Note: the PDK is modified. The flow below ran on ASAP7 with modified .lib files, in which the cells' delays, pin capacitances and power were randomly rescaled. The results are therefore not those of the original ASAP7. The other PDK files (.lef, .gds, wire RC) are unchanged.

**config.mk**
```make
export PLATFORM = asap7
export DESIGN_NAME = data_mem_responder
export DESIGN_NICKNAME = d
export VERILOG_FILES = /design/src/rtl/mips_pkg.sv /design/src/rtl/data_mem_responder_wait_counter.sv /design/src/rtl/data_mem_responder.sv
export SDC_FILE = /design/constraint.sdc
export NUM_CORES = 2
export LEC_CHECK = 0
export ABC_AREA = 1
export BUFFER_PORTS_ARGS = -buffer_cell BUFx2_ASAP7_75t_R
export CAP_MARGIN = 15
export CORE_MARGIN = 1
export CORE_UTILIZATION = 50
export CORNER = TC
export DETAILED_ROUTE_END_ITERATION = 8
export PLACE_DENSITY = 0.68
export SYNTH_ARGS = -nofsm -noshare
export SYNTH_HDL_FRONTEND = slang
export SYNTH_SLANG_ARGS = --single-unit
export TC_NLDM_LIB_FILES = /design/modified/asap7sc7p5t_AO_RVT_TT_nldm_211120.lib /design/modified/asap7sc7p5t_INVBUF_RVT_TT_nldm_220122.lib /design/modified/asap7sc7p5t_OA_RVT_TT_nldm_211120.lib /design/modified/asap7sc7p5t_SIMPLE_RVT_TT_nldm_211120.lib /design/modified/asap7sc7p5t_SEQ_RVT_TT_nldm_220123.lib
```
**constraint.sdc**
```tcl
# times in ps, capacitances in fF
create_clock -name clk -period 955 [get_ports clk]
set_clock_uncertainty 20 [all_clocks]
set_input_delay 143.25 -clock clk [delete_from_list [all_inputs] [get_ports clk]]
set_output_delay 143.25 -clock clk [all_outputs]
set_load 5 [all_outputs]
```
**src/rtl/mips_pkg.sv**
```systemverilog
// Shared definitions for the MIPS data-memory responder.
// FSM encodings and the datapath word width.
package mips_pkg;

  localparam logic [1:0] S_IDLE = 2'd0;
  localparam logic [1:0] S_WAIT = 2'd1;
  localparam logic [1:0] S_RESP = 2'd2;

  localparam int WORD_W = 32;

endpackage

```
**src/rtl/data_mem_responder_wait_counter.sv**
```systemverilog
// Loadable 4-bit down-counter for wait states.
// done is high while the count sits at zero.
module wait_counter (
  input  logic       clk,
  input  logic       rst_n,
  input  logic       load,
  input  logic [3:0] load_val,
  input  logic       en,
  output logic       done
);

  logic [3:0] cnt_q;
  logic [3:0] cnt_d;

  assign done = (cnt_q == 4'd0);

  // Load wins over decrement; saturate at zero.
  always_comb begin
    cnt_d = cnt_q;
    if (load) begin
      cnt_d = load_val;
    end else if (en && !done) begin
      cnt_d = cnt_q - 4'd1;
    end
  end

  // Count register.
  always_ff @(posedge clk or negedge rst_n) begin
    if (!rst_n) begin
      cnt_q <= 4'd0;
    end else begin
      cnt_q <= cnt_d;
    end
  end

endmodule

```
**src/rtl/data_mem_responder.sv**
```systemverilog
// Handshaked data RAM with wait states for the MIPS load/store port.
// Response data and flags are registered; ready pulses for one cycle.
module data_mem_responder
  import mips_pkg::*;
#(
  parameter int DEPTH       = 64,
  parameter int WAIT_STATES = 2
) (
  input  logic              clk,
  input  logic              reset,
  input  logic              req,
  input  logic              MemWrite,
  input  logic [WORD_W-1:0] A,
  input  logic [WORD_W-1:0] WD,
  output logic [WORD_W-1:0] RD,
  output logic              ready,
  output logic              addr_err
);

  localparam int IDX_W = $clog2(DEPTH);
  localparam int AW    = IDX_W + 2;
  localparam logic ZERO_WS = (WAIT_STATES == 0);
  localparam logic [3:0] LOAD_V =
    ZERO_WS ? 4'd0 : 4'(WAIT_STATES - 1);

  logic [1:0]        state_q, state_d;
  logic [AW-1:0]     a_q, a_d;
  logic [WORD_W-1:0] wd_q, wd_d;
  logic              we_q, we_d;
  logic [WORD_W-1:0] rd_q, rd_d;
  logic              ready_q, ready_d;
  logic              err_q, err_d;
  logic [WORD_W-1:0] mem_q [DEPTH];
  logic [WORD_W-1:0] mem_d [DEPTH];

  logic              cnt_load, cnt_en, cnt_done;
  logic              go_resp, idle;
  logic [AW-1:0]     cur_a;
  logic [WORD_W-1:0] cur_wd;
  logic              cur_we;
  logic [IDX_W-1:0]  idx;
  logic              mis;
  logic              unused_a;

  assign unused_a = ^A[WORD_W-1:AW];

  wait_counter u_wait (
    .clk      (clk),
    .rst_n    (reset),
    .load     (cnt_load),
    .load_val (LOAD_V),
    .en       (cnt_en),
    .done     (cnt_done)
  );

  // With zero wait states the access completes on the accept
  // edge, so the live inputs stand in for the latched ones.
  assign idle   = (state_q == S_IDLE);
  assign cur_a  = idle ? A[AW-1:0] : a_q;
  assign cur_wd = idle ? WD : wd_q;
  assign cur_we = idle ? MemWrite : we_q;
  assign idx    = cur_a[AW-1:2];
  assign mis    = (cur_a[1:0] != 2'b00);

  // FSM next state and wait-counter control.
  always_comb begin
    state_d  = state_q;
    cnt_load = 1'b0;
    cnt_en   = 1'b0;
    go_resp  = 1'b0;
    case (state_q)
      S_IDLE: begin
        if (req) begin
          if (ZERO_WS) begin
            state_d = S_RESP;
            go_resp = 1'b1;
          end else begin
            state_d  = S_WAIT;
            cnt_load = 1'b1;
          end
        end
      end
      S_WAIT: begin
        if (cnt_done) begin
          state_d = S_RESP;
          go_resp = 1'b1;
        end else begin
          cnt_en = 1'b1;
        end
      end
      S_RESP:  state_d = S_IDLE;
      default: state_d = S_IDLE;
    endcase
  end

  // Request capture, memory update and response registers.
  always_comb begin
    a_d     = a_q;
    wd_d    = wd_q;
    we_d    = we_q;
    mem_d   = mem_q;
    rd_d    = rd_q;
    ready_d = go_resp;
    err_d   = 1'b0;
    if (idle && req) begin
      a_d  = A[AW-1:0];
      wd_d = WD;
      we_d = MemWrite;
    end
    if (go_resp) begin
      err_d = mis;
      if (mis) begin
        rd_d = '0;
      end else if (cur_we) begin
        mem_d[idx] = cur_wd;
        rd_d       = cur_wd;
      end else begin
        rd_d = mem_q[idx];
      end
    end
  end

  // State, latches, memory and outputs; reset clears all.
  always_ff @(posedge clk or negedge reset) begin
    if (!reset) begin
      state_q <= S_IDLE;
      a_q     <= '0;
      wd_q    <= '0;
      we_q    <= 1'b0;
      rd_q    <= '0;
      ready_q <= 1'b0;
      err_q   <= 1'b0;
      mem_q   <= '{default: '0};
    end else begin
      state_q <= state_d;
      a_q     <= a_d;
      wd_q    <= wd_d;
      we_q    <= we_d;
      rd_q    <= rd_d;
      ready_q <= ready_d;
      err_q   <= err_d;
      mem_q   <= mem_d;
    end
  end

  assign RD       = rd_q;
  assign ready    = ready_q;
  assign addr_err = err_q;

endmodule

```
**asap7_excerpts/config.mk**
```make
# From asap7/config.mk (excerpt)
# A value set with ?= is a default, which the design's own settings replace.
export DONT_USE_CELLS          = *x1p*_ASAP7* *xp*_ASAP7*
export DONT_USE_CELLS          += SDF* ICG*
export MIN_ROUTING_LAYER       ?= M2
export MIN_CLK_ROUTING_LAYER   ?= M4
export MAX_ROUTING_LAYER       ?= M7
```
**asap7_excerpts/tech.lef**
```lef
# From asap7/lef/asap7_tech_1x_201209.lef (excerpt)
LAYER M1
  TYPE ROUTING ;
  DIRECTION VERTICAL ;
  PITCH 0.036 ;
  WIDTH 0.018 ;
END M1
LAYER M2
  TYPE ROUTING ;
  DIRECTION HORIZONTAL ;
  WIDTH 0.018 ;
  PITCH 0.045 0.036 ;
END M2
LAYER M3
  TYPE ROUTING ;
  DIRECTION VERTICAL ;
  PITCH 0.036 ;
  WIDTH 0.018 ;
END M3
LAYER M4
  TYPE ROUTING ;
  DIRECTION HORIZONTAL ;
  PITCH 0.048 ;
  WIDTH 0.024 ;
END M4
LAYER M5
  TYPE ROUTING ;
  DIRECTION VERTICAL ;
  PITCH 0.048 ;
  WIDTH 0.024 ;
END M5
LAYER M6
  TYPE ROUTING ;
  DIRECTION HORIZONTAL ;
  PITCH 0.064 ;
  WIDTH 0.032 ;
END M6
LAYER M7
  TYPE ROUTING ;
  DIRECTION VERTICAL ;
  PITCH 0.064 ;
  WIDTH 0.032 ;
  TYPE ROUTING ;
  DIRECTION VERTICAL ;
END M7
# From asap7/lef/asap7sc7p5t_28_R_1x_220121a.lef (excerpt)
SITE asap7sc7p5t
  CLASS CORE ;
  SIZE 0.054 BY 0.270 ;
END asap7sc7p5t
```
**asap7_excerpts/setRC.tcl**
```tcl
# From asap7/setRC.tcl (excerpt)
# Resistance in kohm and capacitance in fF, per um of wire. Final timing uses extracted values instead.
set_layer_rc -layer M2 -resistance 4.62311E-02 -capacitance 1.84542E-01
set_layer_rc -layer M3 -resistance 3.63251E-02 -capacitance 1.53955E-01
set_layer_rc -layer M4 -resistance 2.03083E-02 -capacitance 1.89434E-01
set_layer_rc -layer M5 -resistance 1.93005E-02 -capacitance 1.71593E-01
set_layer_rc -layer M6 -resistance 1.18619E-02 -capacitance 1.76146E-01
set_layer_rc -layer M7 -resistance 1.25311E-02 -capacitance 1.47030E-01
set_wire_rc -signal -resistance 3.23151E-02 -capacitance 1.73323E-01
set_wire_rc -clock -resistance 5.13971E-02 -capacitance 1.44549E-01
```
**asap7_excerpts/modified/cells.lib**
```liberty
/* Modified .lib (not the original ASAP7 values) */
/* An excerpt, not the whole library; the values are the modified ones that the flow read. Cells:
   for some kinds of gate, the type with the most total area after synthesis. Some cells of the
   worst setup path after layout are included. Some of that path's arcs have their delay table, with
   only the index points near the path's slews and loads. Further tables are examples, with their
   first few index points only. All files have the units and conditions of the first. Everything
   else is left out. */
/* /design/modified/asap7sc7p5t_AO_RVT_TT_nldm_211120.lib (modified) */
library (asap7sc7p5t_AO_RVT_TT_nldm_211120) {
  delay_model : table_lookup;
  capacitive_load_unit (1,ff);
  leakage_power_unit : "1pW";
  time_unit : "1ps";
  voltage_unit : "1V";
  nom_voltage : 0.7;
  lu_table_template (delay_template_7x7_x1) {
    variable_1 : input_net_transition;
    variable_2 : total_output_net_capacitance;
  }
  power_lut_template (power_template_7x7_x1) {
    variable_1 : input_transition_time;
    variable_2 : total_output_net_capacitance;
  }
  cell (AO21x1_ASAP7_75t_R) {
    area : 0.08748;
    leakage_power () {
      value : 88.5731;
    }
    pin (Y) {
      direction : output;
      function : "(A1 * A2) + (B)";
      internal_power () {
        related_pin : "B";
        when : "(!A1 * !A2)";
        rise_power (power_template_7x7_x1) {
          index_1 ("5, 10");
          index_2 ("0.72, 1.44");
          values ( \
            "0.0838898, 0.0872546", \
            "0.080437, 0.0836117" \
          );
        }
      }
    }
    pin (A1) {
      direction : input;
      capacitance : 0.600507;
    }
    pin (A2) {
      direction : input;
      capacitance : 0.615622;
    }
    pin (B) {
      direction : input;
      capacitance : 0.616396;
    }
  }
  cell (AO21x2_ASAP7_75t_R) {
    area : 0.10206;
    pin (Y) {
      direction : output;
      function : "(A1 * A2) + (B)";
      timing () {
        related_pin : "A2";
        timing_sense : positive_unate;
        timing_type : combinational;
        cell_fall (delay_template_7x7_x1) {
          index_1 ("20, 40, 80");
          index_2 ("23.04, 46.08");
          values ( \
            "55.0068, 86.1117", \
            "59.9547, 91.051", \
            "67.794, 98.8613" \
          );
        }
      }
    }
    pin (A1) {
      direction : input;
      capacitance : 0.600846;
    }
    pin (A2) {
      direction : input;
      capacitance : 0.617544;
    }
    pin (B) {
      direction : input;
      capacitance : 0.618242;
    }
  }
}
/* /design/modified/asap7sc7p5t_INVBUF_RVT_TT_nldm_220122.lib (modified) */
library (asap7sc7p5t_INVBUF_RVT_TT_nldm_211120) {
  lu_table_template (delay_template_7x7_x1) {
    variable_1 : input_net_transition;
    variable_2 : total_output_net_capacitance;
  }
  cell (BUFx2_ASAP7_75t_R) {
    area : 0.0729;
    leakage_power () {
      value : 81.8556;
    }
    pin (Y) {
      direction : output;
      function : "A";
    }
    pin (A) {
      direction : input;
      capacitance : 0.454137;
    }
  }
  cell (BUFx6f_ASAP7_75t_R) {
    area : 0.1458;
    pin (Y) {
      direction : output;
      function : "A";
      timing () {
        related_pin : "A";
        timing_sense : positive_unate;
        timing_type : combinational;
        cell_rise (delay_template_7x7_x1) {
          index_1 ("160, 320");
          index_2 ("23.04, 46.08, 92.16");
          values ( \
            "75.4678, 96.3117, 137.983", \
            "92.3459, 113.077, 154.571" \
          );
        }
      }
    }
    pin (A) {
      direction : input;
      capacitance : 1.02244;
    }
  }
  cell (INVx1_ASAP7_75t_R) {
    area : 0.04374;
    leakage_power () {
      value : 38.8807;
    }
    pin (Y) {
      direction : output;
      function : "!A";
    }
    pin (A) {
      direction : input;
      capacitance : 0.595131;
    }
  }
  cell (INVx5_ASAP7_75t_R) {
    area : 0.10206;
    pin (Y) {
      direction : output;
      function : "!A";
      timing () {
        related_pin : "A";
        timing_sense : negative_unate;
        timing_type : combinational;
        cell_rise (delay_template_7x7_x1) {
          index_1 ("80, 160");
          index_2 ("23.04, 46.08, 92.16");
          values ( \
            "45.936, 65.623, 100.438", \
            "63.0275, 90.0619, 129.456" \
          );
        }
      }
    }
    pin (A) {
      direction : input;
      capacitance : 2.79119;
    }
  }
}
/* /design/modified/asap7sc7p5t_OA_RVT_TT_nldm_211120.lib (modified) */
library (asap7sc7p5t_OA_RVT_TT_nldm_211120) {
  lu_table_template (delay_template_7x7_x1) {
    variable_1 : input_net_transition;
    variable_2 : total_output_net_capacitance;
  }
  cell (OAI21x1_ASAP7_75t_R) {
    area : 0.11664;
    leakage_power () {
      value : 77.0468;
    }
    pin (Y) {
      direction : output;
      function : "(!A1 * !A2) + (!B)";
      timing () {
        related_pin : "A1";
        timing_sense : negative_unate;
        timing_type : combinational;
        cell_rise (delay_template_7x7_x1) {
          index_1 ("5, 10");
          index_2 ("0.72, 1.44");
          values ( \
            "15.3941, 19.6403", \
            "17.6544, 21.9432" \
          );
        }
      }
    }
    pin (A1) {
      direction : input;
      capacitance : 0.878796;
    }
    pin (A2) {
      direction : input;
      capacitance : 0.752473;
    }
    pin (B) {
      direction : input;
      capacitance : 0.988045;
    }
  }
}
/* /design/modified/asap7sc7p5t_SIMPLE_RVT_TT_nldm_211120.lib (modified) */
library (asap7sc7p5t_SIMPLE_RVT_TT_nldm_211120) {
  lu_table_template (delay_template_7x7_x1) {
    variable_1 : input_net_transition;
    variable_2 : total_output_net_capacitance;
  }
  power_lut_template (power_template_7x7_x1) {
    variable_1 : input_transition_time;
    variable_2 : total_output_net_capacitance;
  }
  cell (AND2x2_ASAP7_75t_R) {
    area : 0.08748;
    leakage_power () {
      value : 67.4037;
    }
    pin (Y) {
      direction : output;
      function : "(A * B)";
    }
    pin (A) {
      direction : input;
      capacitance : 0.517159;
    }
    pin (B) {
      direction : input;
      capacitance : 0.563165;
    }
  }
  cell (AND3x1_ASAP7_75t_R) {
    area : 0.08748;
    pin (Y) {
      direction : output;
      function : "(A * B * C)";
      timing () {
        related_pin : "B";
        timing_sense : positive_unate;
        timing_type : combinational;
        cell_rise (delay_template_7x7_x1) {
          index_1 ("80, 160, 320");
          index_2 ("1.44, 2.88, 5.76");
          values ( \
            "36.7667, 42.898, 53.9974", \
            "44.2979, 50.5295, 61.7006", \
            "54.9455, 61.467, 72.9045" \
          );
        }
      }
    }
    pin (A) {
      direction : input;
      capacitance : 0.631038;
    }
    pin (B) {
      direction : input;
      capacitance : 0.591726;
    }
    pin (C) {
      direction : input;
      capacitance : 0.59095;
    }
  }
  cell (NAND2x1_ASAP7_75t_R) {
    area : 0.08748;
    leakage_power () {
      value : 72.9884;
    }
    pin (Y) {
      direction : output;
      function : "(!A) + (!B)";
      timing () {
        related_pin : "B";
        timing_sense : negative_unate;
        timing_type : combinational;
        cell_fall (delay_template_7x7_x1) {
          index_1 ("20, 40, 80, 160");
          index_2 ("0.72, 1.44");
          values ( \
            "8.68343, 11.1425", \
            "10.9681, 14.3643", \
            "13.5839, 18.1797", \
            "16.3797, 22.6275" \
          );
        }
      }
      internal_power () {
        related_pin : "B";
        rise_power (power_template_7x7_x1) {
          index_1 ("5, 10");
          index_2 ("0.72, 1.44, 2.88");
          values ( \
            "0.205529, 0.213704, 0.220326", \
            "0.197443, 0.203849, 0.211258" \
          );
        }
      }
    }
    pin (A) {
      direction : input;
      capacitance : 1.0595;
    }
    pin (B) {
      direction : input;
      capacitance : 1.05965;
    }
  }
  cell (NOR2x1_ASAP7_75t_R) {
    area : 0.08748;
    leakage_power () {
      value : 31.1839;
    }
    pin (Y) {
      direction : output;
      function : "(!A * !B)";
      timing () {
        related_pin : "A";
        timing_sense : negative_unate;
        timing_type : combinational;
        cell_rise (delay_template_7x7_x1) {
          index_1 ("5, 10, 20");
          index_2 ("0.72, 1.44");
          values ( \
            "11.8701, 15.4584", \
            "13.7931, 17.4097", \
            "16.8464, 20.8708" \
          );
        }
      }
    }
    pin (A) {
      direction : input;
      capacitance : 0.801088;
    }
    pin (B) {
      direction : input;
      capacitance : 0.813744;
    }
  }
  cell (OR3x1_ASAP7_75t_R) {
    area : 0.08748;
    leakage_power () {
      value : 47.4175;
    }
    pin (Y) {
      direction : output;
      function : "(A) + (B) + (C)";
      timing () {
        related_pin : "A";
        timing_sense : positive_unate;
        timing_type : combinational;
        cell_rise (delay_template_7x7_x1) {
          index_1 ("5, 10");
          index_2 ("0.72, 1.44, 2.88");
          values ( \
            "18.8927, 23.2383, 31.4966", \
            "21.2722, 25.6096, 33.8809" \
          );
        }
      }
    }
    pin (A) {
      direction : input;
      capacitance : 0.556018;
    }
    pin (B) {
      direction : input;
      capacitance : 0.519878;
    }
    pin (C) {
      direction : input;
      capacitance : 0.520147;
    }
  }
  cell (TIEHIx1_ASAP7_75t_R) {
    area : 0.04374;
    leakage_power () {
      value : 0.438416;
    }
    pin (H) {
      direction : output;
      function : "1";
    }
  }
}
/* /design/modified/asap7sc7p5t_SEQ_RVT_TT_nldm_220123.lib (modified) */
library (asap7sc7p5t_SEQ_RVT_TT_nldm_220123) {
  lu_table_template (delay_template_7x7) {
    variable_1 : input_net_transition;
    variable_2 : total_output_net_capacitance;
  }
  power_lut_template (passive_power_template_7x1) {
    variable_1 : input_transition_time;
  }
  cell (DFFASRHQNx1_ASAP7_75t_R) {
    area : 0.37908;
    leakage_power () {
      value : 118.308;
    }
    pin (QN) {
      direction : output;
      function : "IQN";
      timing () {
        related_pin : "CLK";
        timing_sense : non_unate;
        timing_type : rising_edge;
        cell_fall (delay_template_7x7) {
          index_1 ("5, 10, 20, 40");
          index_2 ("2.88, 5.76, 11.52");
          values ( \
            "101.496, 121.774, 154.413", \
            "104.108, 124.385, 157.031", \
            "109.182, 129.464, 162.112", \
            "117.741, 138.028, 170.699" \
          );
        }
      }
    }
    pin (CLK) {
      direction : input;
      capacitance : 0.518447;
      internal_power () {
        when : "(!D * !RESETN * !SETN * !QN)";
        rise_power (passive_power_template_7x1) {
          index_1 ("5, 10, 20");
          values ( \
            "0.210941, 0.208645, 0.20479" \
          );
        }
      }
    }
    pin (D) {
      direction : input;
      capacitance : 0.62908;
    }
    pin (RESETN) {
      direction : input;
      capacitance : 0.828565;
    }
    pin (SETN) {
      direction : input;
      capacitance : 1.20898;
    }
    ff (IQN,IQNN) {
      clear : "!SETN";
      clocked_on : "CLK";
      next_state : "!D";
      preset : "!RESETN";
    }
  }
}
```
# results with the modified .lib
## After elaboration in Yosys (flattened, before gate mapping)

Index checks and enable logic that the tools add are counted.

- Bits in registers: 2,129
- Output and inout bits: 34
- Word-level logic and storage cells: 113

- Add/subtract/negate cells: 1
- Order comparisons: 2
- Equal/unequal tests: 3
- Multiplexer cells: 23
- Bitwise logic cells: 2
- Reductions and logical operators: 10

Operator list:

| operator | number |
|---|---|
| $bwmux W2048 | 1 |
| $bmux W32 S6 | 1 |
| $demux W32 S6 | 1 |
| $mux W32 | 6 |
| $mux W1 | 8 |
| $mux W4 | 2 |
| $mux W8 | 1 |
| $ge A7 B7 Y1 const B | 1 |
| $lt A7 B1 Y1 const B | 1 |
| $not A6 Y7 | 1 |
| $logic_not A4 Y1 | 1 |
| $mux W2 | 2 |
| $pmux W2 S2 | 1 |
| $reduce_bool A2 Y1 | 2 |
| $sub A4 B1 Y4 const B | 1 |
| $logic_and A1 B1 Y1 | 3 |
| $reduce_and A3 Y1 | 1 |
| $eq A2 B1 Y1 const B | 1 |
| $logic_not A2 Y1 | 1 |
| $ne A2 B1 Y1 const B | 1 |
| $ne A2 B2 Y1 const B | 1 |
| $reduce_and A2 Y1 | 1 |
| $logic_not A1 Y1 | 1 |
| $not A1 Y1 | 1 |

## Longest topological paths before layout

- Depth in word-level cells: 8
- Gate-level depth with buffers: 16

## Hierarchy

A second synthesis with hierarchy kept.

- Cell total of the unflattened synthesis: 13,933
- Area total of the unflattened synthesis: 1,907.706 um2

Modules (own cells, without submodules):

| module | instances | cells an instance | area each (um2) | seq. area each (um2) |
|---|---|---|---|---|
| data_mem_responder | 1 | 13,891 | 1,902.880 | 805.545 |
| wait_counter | 1 | 42 | 4.826 | 1.516 |

## Least setup slack after synthesis

OpenSTA, ideal clock, no wires.

- Path kind: flip-flop to flip-flop
- Start: reg state_q[1]
- End: reg rd_q[12], in the netlist RD[12]
- Arrival time: 412.0 ps
- Required time: 902.8 ps
- Path slack: 490.8 ps
- Stages on the path, launching flop included: 13
- Buffers on the path: 4
- Cell sequence: DFFASRHQNx1 BUFx3 BUFx6f AO21x1 OAI21x1 AND2x2 NAND2x2 INVx3 BUFx3 BUFx2 AOI211x1 AO31x2 NAND2x1

- Cells in the longest elaborated chain, start to end: 8

RTL lines:

| element | line | text |
|---|---|---|
| start, declared | data_mem_responder.sv:26 | `logic [1:0] state_q, state_d;` |
| start signal, assigned | data_mem_responder.sv:135 | `state_q <= state_d;` |
| $logic_not A2 Y1 | data_mem_responder.sv:58 | `assign idle = (state_q == S_IDLE);` |
| $mux W8 | data_mem_responder.sv:59 | `assign cur_a = idle ? A[AW-1:0] : a_q;` |
| $not A6 Y7 (not written as such) | data_mem_responder.sv:118 | `rd_d = mem_q[idx];` |
| $bmux W32 S6 | data_mem_responder.sv:118 |  |
| $mux W32 (not written as such) (2 in a row) | data_mem_responder.sv:118 |  |
| $mux W32 | data_mem_responder.sv:114 | `end else if (cur_we) begin` |
| $mux W32 | data_mem_responder.sv:112 | `if (mis) begin` |
| end signal, assigned | data_mem_responder.sv:139 | `rd_q <= rd_d;` |
| end, declared | data_mem_responder.sv:30 | `logic [WORD_W-1:0] rd_q, rd_d;` |

Parallel ways exist; a longest one is shown, timed or not. The select of a mux whose other input is x is not followed.
A chain may end at the register's enable or synchronous reset.

## Final worst setup path

- Start: reg state_q[0]
- End: reg mem_q[1861] in the netlist's numbering

- Cells in the longest elaborated chain, start to end: 8

RTL lines:

| element | line | text |
|---|---|---|
| $logic_not A2 Y1 | data_mem_responder.sv:58 |  |
| $mux W8 | data_mem_responder.sv:59 |  |
| $not A6 Y7 (not written as such) | data_mem_responder.sv:115 | `mem_d[idx] = cur_wd;` |
| $ge A7 B7 Y1 (not written as such) or $lt A7 B1 Y1 (tied branches) | data_mem_responder.sv:115 |  |
| $logic_and A1 B1 Y1 (not written as such) | data_mem_responder.sv:115 |  |
| $mux W32 (not written as such) | data_mem_responder.sv:115 |  |
| $demux W32 S6 | data_mem_responder.sv:115 |  |
| $bwmux W2048 | data_mem_responder.sv:115 |  |
| end signal, assigned | data_mem_responder.sv:142 | `mem_q <= mem_d;` |
| end, declared | data_mem_responder.sv:33 | `logic [WORD_W-1:0] mem_q [DEPTH];` |

Parallel ways exist; a longest one is shown, timed or not.

## Use of the excerpt's cells after synthesis

Instances and area:

| library cell | number | area of all instances (um2) |
|---|---|---|
| DFFASRHQNx1 | 2,129 | 807.061 |
| NAND2x1 | 4,490 | 392.785 |
| AO21x1 | 2,279 | 199.367 |
| INVx1 | 2,154 | 94.216 |
| BUFx2 | 739 | 53.873 |
| NOR2x1 | 524 | 45.840 |
| AND2x2 | 234 | 20.470 |
| AND3x1 | 215 | 18.808 |
| OAI21x1 | 56 | 6.532 |
| BUFx6f | 33 | 4.811 |
| OR3x1 | 1 | 0.087 |
| TIEHIx1 | 1 | 0.044 |
| other types (20) | 3,075 | 403.749 |
| all cells | 15,930 | 2,047.644 |

## Cell delays on the worst setup path of the routed design

Loads are pin plus wire capacitance. Wire resistance can move a delay away from a plain table lookup.

- Path kind: flip-flop to flip-flop
- Clock arrival at the launching flip-flop: 167.3 ps

Arcs:

| library cell | arc | edges | wire delay to the input (ps) | input slew (ps) | fanout | load (fF) | arc delay (ps) | arrival at the output (ps) |
|---|---|---|---|---|---|---|---|---|
| DFFASRHQNx1 | CLK to QN | rise to fall | 0.0 | 19.9 | 9 | 10.79 | 157.0 | 324.3 |
| BUFx3 | A to Y | fall to fall | 1.2 | 141.1 | 5 | 6.11 | 71.8 | 397.3 |
| AO21x2 | A2 to Y | fall to fall | 0.4 | 30.6 | 18 | 30.64 | 60.9 | 458.6 |
| AND2x2 | B to Y | fall to fall | 10.4 | 105.3 | 24 | 35.92 | 90.1 | 559.1 |
| INVx5 | A to Y | fall to rise | 8.4 | 130.3 | 35 | 44.85 | 65.7 | 633.2 |
| AND3x1 | B to Y | rise to rise | 11.2 | 127.8 | 2 | 1.70 | 42.4 | 686.8 |
| BUFx3 | A to Y | rise to rise | 0.1 | 21.6 | 26 | 31.39 | 72.2 | 759.1 |
| AND2x2 | B to Y | rise to rise | 5.1 | 145.0 | 19 | 32.62 | 83.6 | 847.8 |
| BUFx6f | A to Y | rise to rise | 15.8 | 160.4 | 14 | 23.91 | 69.8 | 933.4 |
| NAND2x1 | B to Y | rise to fall | 14.1 | 75.1 | 1 | 1.23 | 16.4 | 963.9 |
| NAND2x1 | B to Y | fall to rise | 0.1 | 20.3 | 1 | 0.81 | 11.7 | 975.7 |

- Arrival time: 975.8 ps
- Required time: 1,073.2 ps
- Path slack: 97.4 ps

# results with the modified .lib
==> flow_summary.ini <==
[routing]
vias_per_cell = 7.90
drc = 0
drtIter0Drc = 3499
avgRoutedWirePerCell_um = 2.97
dr.pass1.iters = 5
vias = 144640
drt-total-wl_um = 54300
antenna_left = 0

[pwr]
max-vdd-ir-drop_uv = 3810
p_leak_nw = 1140
power.density_mw_per_mm2 = 6120

[final_layout]
final_cells = 18311
nets = 17554
n_fill_cell = 21125
diodes = 0
drive_gt1_share_pct = 7.35
syn2layout_area_growth_pct = 7.43
final_util_pct = 54.0

[sta]
setup_viol = 0
fmax_mhz = 1170
finalHoldViolCount = 0
slew_headroom_pct = 0.308
maxSlewViolCount = 0
rsz0062_at_grt = no
fin_crit_sh_pct = 89.8
setup-tns-final_ps = 0
finalCriticalPeriod_ps = 858
setup_slack_ps = 97.4
whs_ps = 27.9
worst_slew_pin_slew_ps = 319

[critical_path]
startpoint_type = flop
crit_type = reg2reg
path_buf_inv = 4
crit_chain = BUFx3 > AO21x2 > AND2x2 > INVx5 > AND3x1 > BUFx3 > AND2x2 > BUFx6f > NAND2x1 > NAND2x1
crit_arrival_ps = 976
r2r_slack_ps = 97
required_ps = 1073
cpPeakStageDelay_ps = 157
path_max_fanout = 35
end_kind = flop
crit_slowest_cell = DFFASRHQNx1
crit_family = buffers and inverters

[clock_tree]
numCtsBuffers = 151
cts_num_sinks = 2129
cts.path.max_buffers = 4
cts_tree = built
cts_htree_levels = 4
clk_latency_ps = 173
cts_resized = 0
clk_transition_reported_paths_ps = 20
cts-root-buf = BUFx16f

[placement]
pre_cts_slack_ps = 126
io_buffer_count = 77
dp.cells = 17915
dpl.hpwl_um = 33200
place_congestion = 0.588

[synth]
yosysWarnings = 1
netlist_area_sq_mm = 0.00205
ys_seq_elements = 2129
synth_area_per_cell_sq_um = 0.129
synth.yosys.seq_area_share_pct = 39.4
yosysUniqueCellTypes = 32
syn_inst = 15930

[floorplan]
placementRows = 236
fp.dieH_um = 66.0
core_area_sq_mm = 0.00407
die-area_sq_mm = 0.00436
dieWidth_um = 66.0
io_pins = 102
start_util_pct = 50.3

[run]
maxCapViolCount = 0

[grt]
track_usage_pct = 14.6
grt_pass1_wl_um = 78500
grt_overflow = 0
grt_max_degree = 92
grt_pass1_vias = 123589

[outcome]
outcome = completed

[worst_hold_path]
hold_class = in2async
==> worst paths after layout <==
kind                                  start         endpoint  cells past startpoint
min in group clk                        req  u_wait.cnt_q[2]                      6
max in group asynchronous             reset      mem_q[1278]                      4
worst max-delay path             state_q[0]      mem_q[1861]                     10
worst min register to register  mem_q[1239]      mem_q[1239]                      2
worst max register to register   state_q[0]      mem_q[1861]                     10
worst min-delay path                  reset       mem_q[355]                      3
==> repair_timing <==
item	in CTS	in global routing
setup buffers	0	0
hold endpoints to repair	118	0
hold buffers	128	0
==> sequential cells by signal, indices dropped and copies added (netlist names) <==
name / flops
a_q: 8
ready: 1
wd_q: 32
RD: 32
we_q: 1
mem_q: 2048
state_q: 2
u_wait.cnt_q: 4
addr_err: 1
==> report_power, final <==
part / switching, mW / internal (mW) / leakage [nW]
registers: 0.233 / 2.27 / 179
clock network: 1.09 / 2.41 / 81.0
logic: 5.28 / 2.18 / 877
total: 6.61 / 6.86 / 1140
==> layout by cell type (no fill, tap or decap), types with 32 or more instances in the layout <==
master       Yosys  final
AOI21x1       1082   1082
AND2x2         234    234
INVx1         2154   2149
BUFx6f          33    208
OAI21x1         56     56
AO21x1        2279   2245
NAND2x1       4490   4490
BUFx3          557    303
NOR2x1         524    524
AO21x2           0     34
NAND3x1       1251   1251
DFFASRHQNx1   2129   2129
TIEHIx1          1   2129
AO31x2          32     32
AOI211x1        32     32
BUFx24           0    152
BUFx2          739    204
AND3x1         215    215
==> per-stage QoR <==
step	instance area (sq um)	power (mW)
2_1_floorplan	2140	8.89
3_3_place_gp	2110	9.88
3_5_place_dp	2110	9.89
4_1_cts	2200	13.4
5_1_grt	2200	13.8
6_report	2200	13.5
==> area by class of cell <==
class | instances | area, sq um | share of cell area (%)
tie | 2129 | 93.1 | 4.23
inverter | 2162 | 95.1 | 4.32
clock inverter | 33 | 4.07 | 0.185
multi-input combinational | 10233 | 1030 | 46.8
tap | 710 | 20.7 | 0.941
clock buffer | 235 | 81.2 | 3.69
sequential | 2129 | 807 | 36.7
timing repair buffer | 680 | 68.7 | 3.12
==> synthesized netlist by cell type <==
| cell type | count | area share [%] |
|---|---|---|
| AND3x4 | 3 | 0.030 |
| AND3x1 | 215 | 0.92 |
| NAND3x1 | 1251 | 9.8 |
| AND2x2 | 234 | 1.0 |
| NOR2x2 | 1 | 0.0071 |
| AOI21x1 | 1082 | 6.2 |
| AOI22x1 | 4 | 0.028 |
| BUFx5 | 31 | 0.18 |
| AND2x4 | 21 | 0.15 |
| NAND2x2 | 3 | 0.021 |
| INVx2 | 7 | 0.020 |
| AO21x1 | 2279 | 9.7 |
| AO31x2 | 32 | 0.36 |
| AO32x1 | 1 | 0.0057 |
| DFFASRHQNx1 | 2129 | 39 |
| NAND2x1 | 4490 | 19 |
| BUFx2 | 739 | 2.6 |
| NOR2x1 | 524 | 2.2 |
| OA21x2 | 2 | 0.010 |
| NAND3x2 | 1 | 0.014 |
| OAI21x1 | 56 | 0.32 |
| BUFx3 | 557 | 2.4 |
| INVx1 | 2154 | 4.6 |
| BUFx12f | 3 | 0.038 |
| BUFx4f | 26 | 0.15 |
| OA211x2 | 1 | 0.0057 |
| OR3x1 | 1 | 0.0043 |
| AOI211x1 | 32 | 0.27 |
| INVx3 | 1 | 0.0036 |
| BUFx4 | 16 | 0.080 |
| TIEHIx1 | 1 | 0.0021 |
| BUFx6f | 33 | 0.23 |
==> logic make-up after synthesis <==
logic type	Yosys count	synth area share, %
compound gates	3489	16.9
other cells	1	0.00214
buf+inv	3567	10.3
flops	2129	39.4
simple gates	6744	33.4
==> worst register-to-register path: cells and delay by family, from the launching register on <==
kind            cells  stage delay, ps
compound gates      1              61
buf+inv             4             305
flops               1             157
simple gates        5             285
==> layer usage <==
layer	global-route usage [%]	share of wire [%]	wire length [um]	vias to the layer above
M7	0	0	0	-
M6	0	0.024	13	0
M5	1.50	1.5	789	8
M4	4.47	15	8420	540
M3	30.2	49	26900	11023
M2	35.4	34	18200	82721
M1	-	-	-	50348
Note: power is estimated with default switching activity, not from simulation.
